<file path="src/rtl/cpu_pkg.sv">
// Shared definitions for the 8-bit pipelined CPU: next-PC select codes,
// the NOP encoding, opcode constants and the fetch FSM state type.
package cpu_pkg;

    localparam logic [1:0] PC_SEL_SEQ = 2'b00;
    localparam logic [1:0] PC_SEL_BR  = 2'b01;
    localparam logic [1:0] PC_SEL_LR  = 2'b11;

    localparam logic [7:0] NOP_INSN = 8'h00;

    localparam logic [3:0] OP_ADD     = 4'h1;
    localparam logic [3:0] OP_LOAD    = 4'hD;
    localparam logic [3:0] OP_LOADIMM = 4'hF;

    typedef enum logic [1:0] {
        BOOT  = 2'd0,
        RUN   = 2'd1,
        STALL = 2'd2
    } fetch_state_t;

    // Both redirect codes have bit 0 set; 2'b10 is reserved and falls through to sequential.
    function automatic logic is_redirect(input logic [1:0] sel);
        return (sel == PC_SEL_BR) || (sel == PC_SEL_LR);
    endfunction

endpackage

</file>
<file path="src/rtl/next_pc_sel.sv">
// Combinational PC+1 increment and 3-way next-PC target select.
module next_pc_sel
    import cpu_pkg::*;
#(
    parameter int ADDR_W = 8
) (
    input  logic [ADDR_W-1:0] pc,
    input  logic [1:0]        pc_sec,
    input  logic [ADDR_W-1:0] br_target,
    input  logic [ADDR_W-1:0] lr_target,
    output logic [ADDR_W-1:0] pc_plus1,
    output logic [ADDR_W-1:0] next_pc,
    output logic              redirect
);

    assign pc_plus1 = pc + ADDR_W'(1);
    assign redirect = is_redirect(pc_sec);

    always_comb begin
        next_pc = pc_plus1;
        case (pc_sec)
            PC_SEL_BR: next_pc = br_target;
            PC_SEL_LR: next_pc = lr_target;
            default:   next_pc = pc_plus1;
        endcase
    end

endmodule

</file>
<file path="src/rtl/fetch_stage.sv">
// Instruction-fetch stage: owns the PC, drives imem, fills the IF/ID register.
// Optional FETCH_STALL_CNT_EN adds the stall_cnt cycle counter output.
//
//   state | meaning
//   BOOT  | first cycle after reset, PC and IF/ID held, inputs ignored
//   RUN   | normal fetch, advance or redirect every cycle
//   STALL | pc_en low, PC and IF/ID held, stall_ctr counting
module fetch_stage
    import cpu_pkg::*;
#(
    parameter int                ADDR_W    = 8,
    parameter int                INSN_W    = 8,
    parameter logic [INSN_W-1:0] NOP_INSN  = INSN_W'(cpu_pkg::NOP_INSN),
    parameter int                MAX_STALL = 4
) (
    input  logic              clk,
    input  logic              rst,
    input  logic              pc_en,
    input  logic [1:0]        pc_sec,
    input  logic [ADDR_W-1:0] br_target,
    input  logic [ADDR_W-1:0] lr_target,
    output logic [ADDR_W-1:0] imem_addr,
    input  logic [INSN_W-1:0] imem_rdata,
    output logic [INSN_W-1:0] id_insn,
    output logic [ADDR_W-1:0] id_pc,
    output logic [ADDR_W-1:0] id_pc_plus1,
    output logic              id_valid,
    output logic              stall_err
`ifdef FETCH_STALL_CNT_EN
    ,
    output logic [15:0]       stall_cnt
`endif
);

    localparam int                CTR_W   = $clog2(MAX_STALL + 2);
    localparam logic [CTR_W-1:0] CTR_SAT = CTR_W'(MAX_STALL + 1);

    fetch_state_t      state;
    logic [ADDR_W-1:0] pc;
    logic [ADDR_W-1:0] pc_plus1;
    logic [ADDR_W-1:0] next_pc;
    logic              redirect;
    logic [CTR_W-1:0]  stall_ctr;
    logic [CTR_W-1:0]  ctr_inc;

    assign imem_addr = pc;
    assign ctr_inc   = (stall_ctr == CTR_SAT) ? stall_ctr : stall_ctr + CTR_W'(1);

    next_pc_sel #(.ADDR_W(ADDR_W)) u_next_pc_sel (
        .pc        (pc),
        .pc_sec    (pc_sec),
        .br_target (br_target),
        .lr_target (lr_target),
        .pc_plus1  (pc_plus1),
        .next_pc   (next_pc),
        .redirect  (redirect)
    );

    always_ff @(posedge clk) begin
        if (rst) begin
            state       <= BOOT;
            pc          <= '0;
            id_insn     <= NOP_INSN;
            id_pc       <= '0;
            id_pc_plus1 <= '0;
            id_valid    <= 1'b0;
            stall_err   <= 1'b0;
            stall_ctr   <= '0;
        end else begin
            case (state)
                BOOT: state <= RUN;
                RUN, STALL: begin
                    if (redirect) begin
                        // The slot fetched this cycle is wrong-path; replace it with a bubble.
                        pc        <= next_pc;
                        id_insn   <= NOP_INSN;
                        id_valid  <= 1'b0;
                        stall_ctr <= '0;
                        state     <= RUN;
                    end else if (!pc_en) begin
                        stall_ctr <= ctr_inc;
                        if (ctr_inc == CTR_SAT)
                            stall_err <= 1'b1;
                        state <= STALL;
                    end else begin
                        pc          <= pc_plus1;
                        id_insn     <= imem_rdata;
                        id_pc       <= pc;
                        id_pc_plus1 <= pc_plus1;
                        id_valid    <= 1'b1;
                        stall_ctr   <= '0;
                        state       <= RUN;
                    end
                end
                default: state <= BOOT;
            endcase
        end
    end

`ifdef FETCH_STALL_CNT_EN
    always_ff @(posedge clk) begin
        if (rst)
            stall_cnt <= '0;
        else if (state != BOOT && !redirect && !pc_en && stall_cnt != 16'hFFFF)
            stall_cnt <= stall_cnt + 16'd1;
    end
`endif

endmodule

</file>
<file path="config.mk">
export PLATFORM = asap7
export DESIGN_NAME = fetch_stage
export DESIGN_NICKNAME = d
export VERILOG_FILES = /design/src/rtl/cpu_pkg.sv /design/src/rtl/next_pc_sel.sv /design/src/rtl/fetch_stage.sv
export SDC_FILE = /design/constraint.sdc
export NUM_CORES = 1
export LEC_CHECK = 0
export ABC_AREA = 0
export BUFFER_PORTS_ARGS = -buffer_cell BUFx3_ASAP7_75t_R
export CORE_ASPECT_RATIO = 0.7
export CORE_MARGIN = 1.2
export CORE_UTILIZATION = 39
export CORNER = TC
export CTS_CLUSTER_DIAMETER = 40
export DETAILED_ROUTE_END_ITERATION = 6
export GPL_TIMING_DRIVEN = 0
export PLACE_DENSITY = 0.65
export SLEW_MARGIN = 10
export SYNTH_ARGS = -nofsm -noshare
export SYNTH_HDL_FRONTEND = slang
export SYNTH_HIERARCHICAL = 1
export SYNTH_MINIMUM_KEEP_SIZE = 0
export SYNTH_SLANG_ARGS = --single-unit
</file>
<file path="constraint.sdc">
# times in ps, capacitances in fF
create_clock -name clk -period 250 [get_ports clk]
set_input_delay 50 -clock clk [delete_from_list [all_inputs] [get_ports clk]]
set_output_delay 50 -clock clk [all_outputs]
set_load 5 [all_outputs]
</file>
==> metrics.txt, run 1 <==
Multi-input gate area 15.7 um^2; minimum clock period 255 ps; average cell area after synthesis 0.128 um^2; Ant. Diodes 0; measured slew at the worst slew-check pin 68.0 ps; Leak 38.6 nW; vias in the first global route 2254; Seq/Total Area, Yosys 37.0%; GRT Total Usage 6.54%; Distinct cells, synth 35; Critical Path Sink Type register; final core occ 54.0%; M4 WL post-DR 93 um; fmax 3920 MHz; crit share post-route 102%; largest net degree at the start of global routing 13; R2R depth 6; WL M2 312 um; area grow syn2layout 29.9%; max-cap violations 0; drc violations 0; 1st-iter DRT viols 32; violated checks setup timing; CP max stage cell DFFHQNx1; Simple-Gate Fraction of Synth Area 17.7%; commonest non-fill, non-tap cell in the layout BUFx3; DRT Pass-1 Iters 3; Die ar. 128 um^2; routed vias/inst 6.55; port bufs 61; Routed Antenna Nets 0; area occupied by registers 11.4 um^2; crit path launch type register; Fill cells 390; setup slack after layout -5.39 ps; cts hold-fix bufs 0; Switching Power 0.139 mW; CTS tree built; root buffer selected by CTS BUFx2; FF+latch count, synth 39; clk slew on worst S/H paths 39 ps; Post-DP Area 37.7 um^2; final hold violation count 0; starting density of the core 41.5%; clk sinks 39; most frequent cells in the layout 78 x BUFx3, 39 x DFFHQNx1, 37 x INVx1; main combinational cell family by area after synthesis compound AO/OA/AOI/OAI gates; WP data arrival 311 ps; Die Y 9.82 um; crit-path max FO 4; global placement routability congestion 0.548; via count 2461; DRT Wirelength 685 um; Overflow after GRT 0; Clock Skew 4.53 ps; Syn Nets 269; crit-path cells INVx2 > AND5x2 > AND3x4 > XNOR2x2 > OR4x1 > OA211x2; post-DP HPWL 523 um; sequential share of power 44.9%; Gate power share 32.5%; yosys warns 33; Post-Synthesis Cells 240; P per Cell Area 11300 nW/um^2; WHS Path Cells 2; H-tree levels 2; P_int 0.312 mW; hold_ws 10.5 ps; Skew-Pair Late Insertion Delay 53 ps; Switching Share 30.8%; status complete, but fails checks; worst stage delay on the critical path 58 ps; Clock power frac 22.6%; first-pass GRT wire length 1080 um; design area 39.9 um^2; worst relative slew slack 78.8%; count of pins over their slew limit 0; boundary pin count 63; # nets final 353; # setup viols final 1; DR WL/cell 1.82 um; total CTS buffers 5; RSZ-0062 raised after global routing true; Pwr Total 0.451 mW; adder-cell area share of the yosys netlist 0.427%; total core area 73.9 um^2; Longest Clk Path Bufs 2; Compound-Gate Fraction of Synth Area 28.4%; mapped cell area 30.7 um^2; CP Class reg2reg; row cnt 26; share of cells above drive strength 1 55.2%; M3 WL 244 um; Min-Delay Path Class in2reg; XOR/XNOR share of the synthesized area 4.27%; Max IR drop VDD 5.44 mV; die width 13.0 um; dpl ws -19.7 ps; Critical Path RT 305 ps
==> worst max-delay path, delay by kind of cell, from the launching register on <==
kind / cells / cell delay, ps
AOI/OAI and AO/OA: 1 / 35
buffers and inverters: 1 / 16
DFF: 1 / 58
and+or+nand+nor: 3 / 110
xor gates and xnor gates: 1 / 37
==> registers in the layout, indices dropped and copies added, names as in the netlist <==
| signal | cells |
|---|---|
| id_insn | 8 |
| id_pc | 8 |
| id_pc_plus1 | 8 |
| id_valid | 1 |
| imem_addr | 8 |
| stall_ctr | 3 |
| stall_err | 1 |
| state | 2 |
==> metrics by stage <==
| step | TNS [ps] | instances |
|---|---|---|
| after floorplan | -77.7 | 240 |
| final | -5.39 | 376 |
| after global placement | -65.6 | 353 |
| after detailed placement | -71.3 | 353 |
| after CTS | -6.28 | 372 |
| after global routing | -36.9 | 376 |
==> power by group through the flow <==
stage / sequential [mW] / combinational, mW / clock (mW)
final: 0.202 / 0.147 / 0.102
after global routing: 0.203 / 0.153 / 0.109
after CTS: 0.202 / 0.143 / 0.103
after detailed placement: 0.211 / 0.136 / 0
after global placement: 0.211 / 0.135 / 0
after floorplan: 0.210 / 0.101 / 0
==> layout make-up <==
class,count,area share (%)
clock buffer,6,1.43
inverter,45,5.23
clock inverter,1,0.256
buffer,17,3.98
timing repair buffer,78,17.4
tap,52,3.80
sequential,39,28.5
multi-input combinational,138,39.4
==> synth_stat cells <==
cell type	n	area share, %
INVx1	43	6.1
DFFHQNx1	39	37
OA211x2	26	9.9
AO21x1	20	5.7
OR4x1	16	5.3
AND2x2	15	4.3
AO32x1	9	3.4
BUFx2	9	2.1
OA21x2	7	2.3
NOR2x1	6	1.7
AND3x1	4	1.1
AO211x2	4	3.0
BUFx6f	4	1.9
XOR2x2	4	2.1
AND4x1	3	1.0
AO221x1	3	1.4
BUFx3	3	0.85
OR2x2	3	0.85
AOI21x1	2	0.76
BUFx4f	2	0.76
INVx2	2	0.38
NAND2x1	2	0.57
XNOR2x2	2	1.0
AND3x2	1	0.33
AND3x4	1	0.66
AND4x2	1	0.38
AND5x2	1	0.95
AO22x2	1	0.47
AOI211x1	1	0.57
MAJx2	1	0.43
NAND2x2	1	0.47
OAI21x1	1	0.38
OAI22x1	1	0.47
XNOR2x1	1	0.57
XOR2x1	1	0.57
==> kinds of logic after synthesis <==
family                   after synthesis
AO/OA/AOI/OAI                         75
flip-flops                            39
adder cells (fa/ha/maj)                1
AND/OR/NAND/NOR                       54
buffers and inverters                 63
XOR/XNOR                               8
==> final timing paths <==
check | slack [ps] | start | end
max | -5 | imem_addr[2] | id_pc_plus1[7]
min | 11 | imem_rdata[2] | id_insn[2]
max reg2reg | -5 | imem_addr[2] | id_pc_plus1[7]
min reg2reg | 62 | id_insn[1] | id_insn[1]
==> metal layers <==
layer	part of all wire, %	track usage (%)	vias up
M7	0	0	-
M6	0	0	0
M5	5.0	2.18	0
M4	14	3.86	31
M3	36	9.28	149
M2	46	17.3	1279
M1	-	-	1002
==> timing repair <==
| item | 4_1_cts | 5_1_grt |
|---|---|---|
| setup endpoints to repair | 7 | 9 |
| setup buffers | 13 | 4 |
| gates resized for setup | 0 | 4 |
| pin swaps | 0 | 2 |
Power figures use the tool's default switching activity.
==> run 2: changes to the inputs <==
CELL_PAD_IN_SITES_DETAIL_PLACEMENT = 1   (was not set)
CELL_PAD_IN_SITES_GLOBAL_PLACEMENT = 1   (was not set)
CORE_UTILIZATION = 37   (was 39)
PLACE_DENSITY = not set   (was 0.65)
PLACE_DENSITY_LB_ADDON = 0.1   (was not set)
==> run 2 against run 1 <==
Net effect: global-route usage is 0.098 points higher; worst hold slack improved by 2.4 ps; clock power increased by 21%; cell count down 0.53%; register-to-register slack got worse by 4 ps; sequential cell count unchanged; the run still ends with setup timing unresolved.
==> metrics.txt, run 2 (synthesis gave the netlist of run 1 again) <==
crit-path max FO 4 (unchanged); Clock Skew 3.26 ps (-1.28 ps); WP data arrival 311 ps (about the same); measured slew at the worst slew-check pin 69.9 ps (+1.96 ps); reg2reg start imem_addr[2]; R2R depth 6 (unchanged); Longest Clk Path Bufs 2 (unchanged); most frequent cells in the layout 72 x BUFx3, 39 x DFFHQNx1, 37 x INVx1; count of pins over their slew limit 0 (unchanged); CTS tree built; H-tree levels 2 (unchanged); Critical Path RT 302 ps (-3 ps); CP Class reg2reg; minimum clock period 259 ps (+3.86 ps); vias in the first global route 2392 (+6.1%); DRT Wirelength 722 um (+5.4%); clk sinks 39 (unchanged); row cnt 27 (+3.8%); first-pass GRT wire length 1140 um (+5.7%); Die Y 10.0 um (+2.0%); port bufs 61 (unchanged); post-DP HPWL 566 um (+8.3%); crit-path leading delay family simple AND/OR/NAND/NOR gates; reg-to-reg setup timing slack -9 ps (-4 ps); crit-path cells INVx2 > AND5x2 > AND3x4 > XNOR2x2 > OR4x1 > OA211x2; Critical Path Sink Type register; Die ar. 133 um^2 (+4.2%); violated checks setup timing; Pwr Total 0.472 mW (+4.5%); # nets final 348 (-1.4%); fmax 3860 MHz (-1.5%); total CTS buffers 5 (unchanged); Cells after DPL 355 (+0.57%); largest net degree at the start of global routing 13 (unchanged); setup slack after layout -9.25 ps (-3.86 ps); Overflow after GRT 0 (unchanged); starting density of the core 39.0% (-2.5 points); RR Endpoint id_pc_plus1[7]; CP max stage cell DFFHQNx1; WHS Path Cells 2 (unchanged); share of cells above drive strength 1 55.0% (-0.25 points); routed vias/inst 6.55 (about the same); worst relative slew slack 78.1% (-0.61 points); total core area 78.7 um^2 (+6.5%); Bufs and invs on worst path 1 (unchanged); commonest non-fill, non-tap cell in the layout BUFx3; Finished Layout Cells 374 (-0.53%); Skew-Pair Late Insertion Delay 55 ps (+2 ps); Leak 38.6 nW (-0.13%); crit share post-route 104% (+1.5 points); crit path launch type register; P per Cell Area 11800 nW/um^2 (+4.5%); global placement routability congestion 0.533 (-2.6%); max-cap violations 0 (unchanged); Routed Antenna Nets 0 (unchanged); worst stage delay on the critical path 55 ps (-4 ps); GRT Total Usage 6.64% (+0.098 points); clk slew on worst S/H paths 24 ps (-14 ps); Hold Path Sink id_insn[2]; drc violations 0 (unchanged); final hold violation count 0 (unchanged); die width 13.3 um (+2.2%); Min-Delay Path Class in2reg; boundary pin count 63 (unchanged); RSZ-0062 raised after global routing true; Max IR drop VDD 5.38 mV (-1.1%); hold path start imem_rdata[2]; dpl ws -20.5 ps (-0.822 ps); DRT Pass-1 Iters 3 (unchanged); 1st-iter DRT viols 87 (+170%); status complete, but fails checks; Ant. Diodes 0 (unchanged); root buffer selected by CTS BUFx4; via count 2450 (-0.45%); area grow syn2layout 30.0% (about the same); # setup viols final 3 (+2); DR WL/cell 1.93 um (+6.0%)
## run 2: cell count changes in the layout (fill, tap and decap cells not counted), sizes merged
cell  change
BUF       -4
## run 2: layer usage
layer | wire (um) | vias up | global-route usage, %
M2 | 334 | 1315 | 16.7
M7 | 0 | - | 0
M5 | 36 | 0 | 2.07
M6 | 0 | 0 | 0
M1 | - | 993 | -
M4 | 57 | 40 | 2.97
M3 | 293 | 102 | 10.9
## run 2: cell type report
cell class	instances	area (um^2)
inverter	45	2.10
tap	54	1.57
sequential	39	11.4
clock inverter	1	0.0729
fill	559	38.8
timing repair buffer	73	6.59
clock buffer	7	0.831
buffer	17	1.59
multi-input combinational	138	15.8
## run 2: power by group
group	total (mW)	switching [mW]	internal (mW)
clock network	0.123	0.0613	0.0618
logic	0.145	0.0724	0.0727
registers	0.203	0.00459	0.199
total	0.472	0.138	0.333
## run 2: what timing repair did
item / 4_1_cts / 5_1_grt
gates resized for setup: 2 / 6
pin swaps: 0 / 2
setup endpoints to repair: 7 / 8
setup buffers: 8 / 4
hold endpoints to repair: 0 / 0
hold buffers: 0 / 0
## run 2: worst max path at each step
stage | startpoint | endpoint | cells after the start | slack, ps
6_report | imem_addr[2] | id_pc_plus1[7] | 6 | -9
2_1_floorplan | imem_addr[0] | id_pc_plus1[7] | 7 | -24
3_5_place_dp | imem_addr[0] | id_pc_plus1[7] | 7 | -20
5_1_grt | imem_addr[2] | id_pc_plus1[7] | 6 | -16
3_3_place_gp | imem_addr[0] | id_pc_plus1[7] | 7 | -21
4_1_cts | imem_addr[2] | id_pc_plus1[7] | 6 | -9
## run 2: worst reg2reg max path: stages, from the launching register on
cell,delay [ps]
DFFHQNx1,55
INVx2,17
AND5x2,47
AND3x4,32
XNOR2x2,38
OR4x1,33
OA211x2,36
## run 2: per-stage QoR
step	utilization (%)	setup TNS (ps)	area, um^2	hold WS, ps
2_1_floorplan	-	-77.7	30.9	60.4
6_report	50.7	-13.8	39.9	12.9
4_1_cts	50.0	-12.5	39.4	12.6
5_1_grt	50.7	-46.8	39.9	10.4
3_3_place_gp	48.0	-73.8	37.8	63.5
3_5_place_dp	48.0	-72.8	37.8	64.0
==> run 3: changes to the inputs <==
PLACE_DENSITY_LB_ADDON = 0.05   (was 0.1)
==> run 3 against run 2 <==
Net effect: the run still ends with setup timing unresolved; power up 0.72%; register-to-register slack better by 3 ps; maximum frequency grew 1.3%; cell count grew 0.27%; combinational power barely moved; first-iteration DRC count is 31% lower; via count increased by 1.9%; critical path depth stayed put; worst hold slack got worse by 0.48 ps; count of clock-buffer cells in the layout unchanged; routed wire length grew 3.5%; global-route usage rose by 0.30 points; highest routed layer unchanged.
==> metrics.txt, run 3 (synthesis gave the netlist of run 1 again) <==
status complete, but fails checks; violated checks setup timing; Critical Path Sink Type register; Bufs and invs on worst path 1 (unchanged); root buffer selected by CTS BUFx4; largest net degree at the start of global routing 13 (unchanged); drc violations 0 (unchanged); clk sinks 39 (unchanged); worst relative slew slack 78.7% (+0.51 points); measured slew at the worst slew-check pin 68.3 ps (-1.63 ps); Routed Antenna Nets 0 (unchanged); RSZ-0062 raised after global routing true; Fill cells 562 (+0.54%); Critical Path RT 304 ps (+2 ps); Stages on worst setup path 6 (unchanged); max-cap violations 0 (unchanged); DRT Wirelength 747 um (+3.5%); CP max stage cell DFFHQNx1; WHS Path Cells 2 (unchanged); Overflow after GRT 0 (unchanged); Multi-input gate area 15.8 um^2 (unchanged); global placement routability congestion 0.543 (+1.9%); GR Util M2 17.3% (+0.59 points); row cnt 27 (unchanged); final hold violation count 0 (unchanged); setup slack after layout -6.03 ps (+3.22 ps); reg2reg start imem_addr[2]; first-pass GRT wire length 1190 um (+4.4%); fmax 3910 MHz (+1.3%); port bufs 61 (unchanged); R2R depth 6 (unchanged); starting density of the core 39.0% (unchanged); DR WL/cell 1.99 um (+3.2%); vias in the first global route 2419 (+1.1%); total CTS buffers 5 (unchanged); GR Layer Usage M3 11.3% (+0.42 points); global-route M4 utilization 3.06% (+0.088 points); post-DP HPWL 570 um (+0.71%); # nets final 349 (+0.29%); die width 13.3 um (unchanged); reg-to-reg setup timing slack -6 ps (+3 ps); Max IR drop VDD 5.19 mV (-3.5%); share of cells above drive strength 1 55.1% (+0.14 points); worst stage delay on the critical path 55 ps (about the same); Ant. Diodes 0 (unchanged); clk slew on worst S/H paths 25 ps (about the same); crit-path leading delay family simple AND/OR/NAND/NOR gates; DRT Pass-1 Iters 2 (-1); total core area 78.7 um^2 (unchanged); H-tree levels 2 (unchanged); routed vias/inst 6.66 (+1.6%); 1st-iter DRT viols 60 (-31%); WP data arrival 310 ps (about the same); Post-Route Setup TNS -9.96 ps (+3.81 ps); via count 2497 (+1.9%); busiest grt layer M2; Die ar. 133 um^2 (unchanged); cts hold-fix bufs 0 (unchanged); crit-path cells INVx2 > AND5x2 > AND3x4 > XNOR2x2 > OR4x1 > OA211x2; # setup viols final 2 (-1); CP Class reg2reg; CTS tree built; hold path start imem_rdata[1]; Longest Clk Path Bufs 2 (unchanged); count of pins over their slew limit 0 (unchanged); crit-path max FO 4 (unchanged); crit path launch type register; Worst Setup SP imem_addr[2]; minimum clock period 256 ps (-3.22 ps); Skew-Pair Late Insertion Delay 56 ps (about the same); most frequent cells in the layout 74 x BUFx3, 39 x DFFHQNx1, 37 x INVx1; area occupied by registers 11.4 um^2 (unchanged); P per Cell Area 11900 nW/um^2 (+0.65%); commonest non-fill, non-tap cell in the layout BUFx3; crit share post-route 102% (-1.3 points); Die Y 10.0 um (unchanged); Pwr Total 0.475 mW (+0.72%); boundary pin count 63 (unchanged); Leak 38.5 nW (about the same); Min-Delay Path Class in2reg; Clock Skew 2.89 ps (-0.365 ps); area grow syn2layout 30.1% (about the same); GRT Total Usage 6.94% (+0.30 points)
-- run 3: cell count changes in the layout (fill, tap and decap cells not counted) --
cell    before  now
BUFx6f       6    5
BUFx3       72   74
-- run 3: cell type report --
cell class,count,area share (%)
Buffer,17,3.98
Sequential cell,39,28.5
Multi-Input combinational cell,138,39.5
Tap cell,54,3.94
Clock buffer,7,2.08
Inverter,45,5.26
Clock inverter,1,0.183
Timing Repair Buffer,74,16.6
-- run 3: per-stage QoR --
| step | hold WS [ps] | setup slack [ps] | utilization, % | std cells | instance area (um^2) |
|---|---|---|---|---|---|
| floorplan | 60.4 | -24.0 | - | 240 | 30.9 |
| global placement | 63.4 | -19.4 | 48.0 | 355 | 37.8 |
| detailed placement | 63.9 | -18.9 | 48.0 | 355 | 37.8 |
| CTS | 12.2 | -5.88 | 50.1 | 371 | 39.4 |
| global route | 9.36 | -10.0 | 50.7 | 375 | 39.9 |
| finish | 12.4 | -6.03 | 50.7 | 375 | 39.9 |
-- run 3: layer usage --
metal	vias up	wire (um)
M3	128	294
M5	0	43
M6	0	0
M4	41	62
M1	994	-
M7	-	0
M2	1334	347
-- run 3: report_power, final --
part | total [mW] | internal [mW] | switching [mW]
Sequential | 0.203 | 0.199 | 0.00455
Clock | 0.126 | 0.0619 | 0.0637
Combinational | 0.146 | 0.0729 | 0.0733
Total | 0.475 | 0.333 | 0.142
-- run 3: final timing paths --
check / endpoint
worst max-delay path: id_pc_plus1[7]
worst min-delay path: id_insn[1]
worst max register to register: id_pc_plus1[7]
worst min register to register: id_valid
-- run 3: timing repair --
item / CTS / global route
setup buffers: 9 / 4
pin swaps: 1 / 1
setup endpoints to repair: 7 / 8
gates resized for setup: 2 / 4
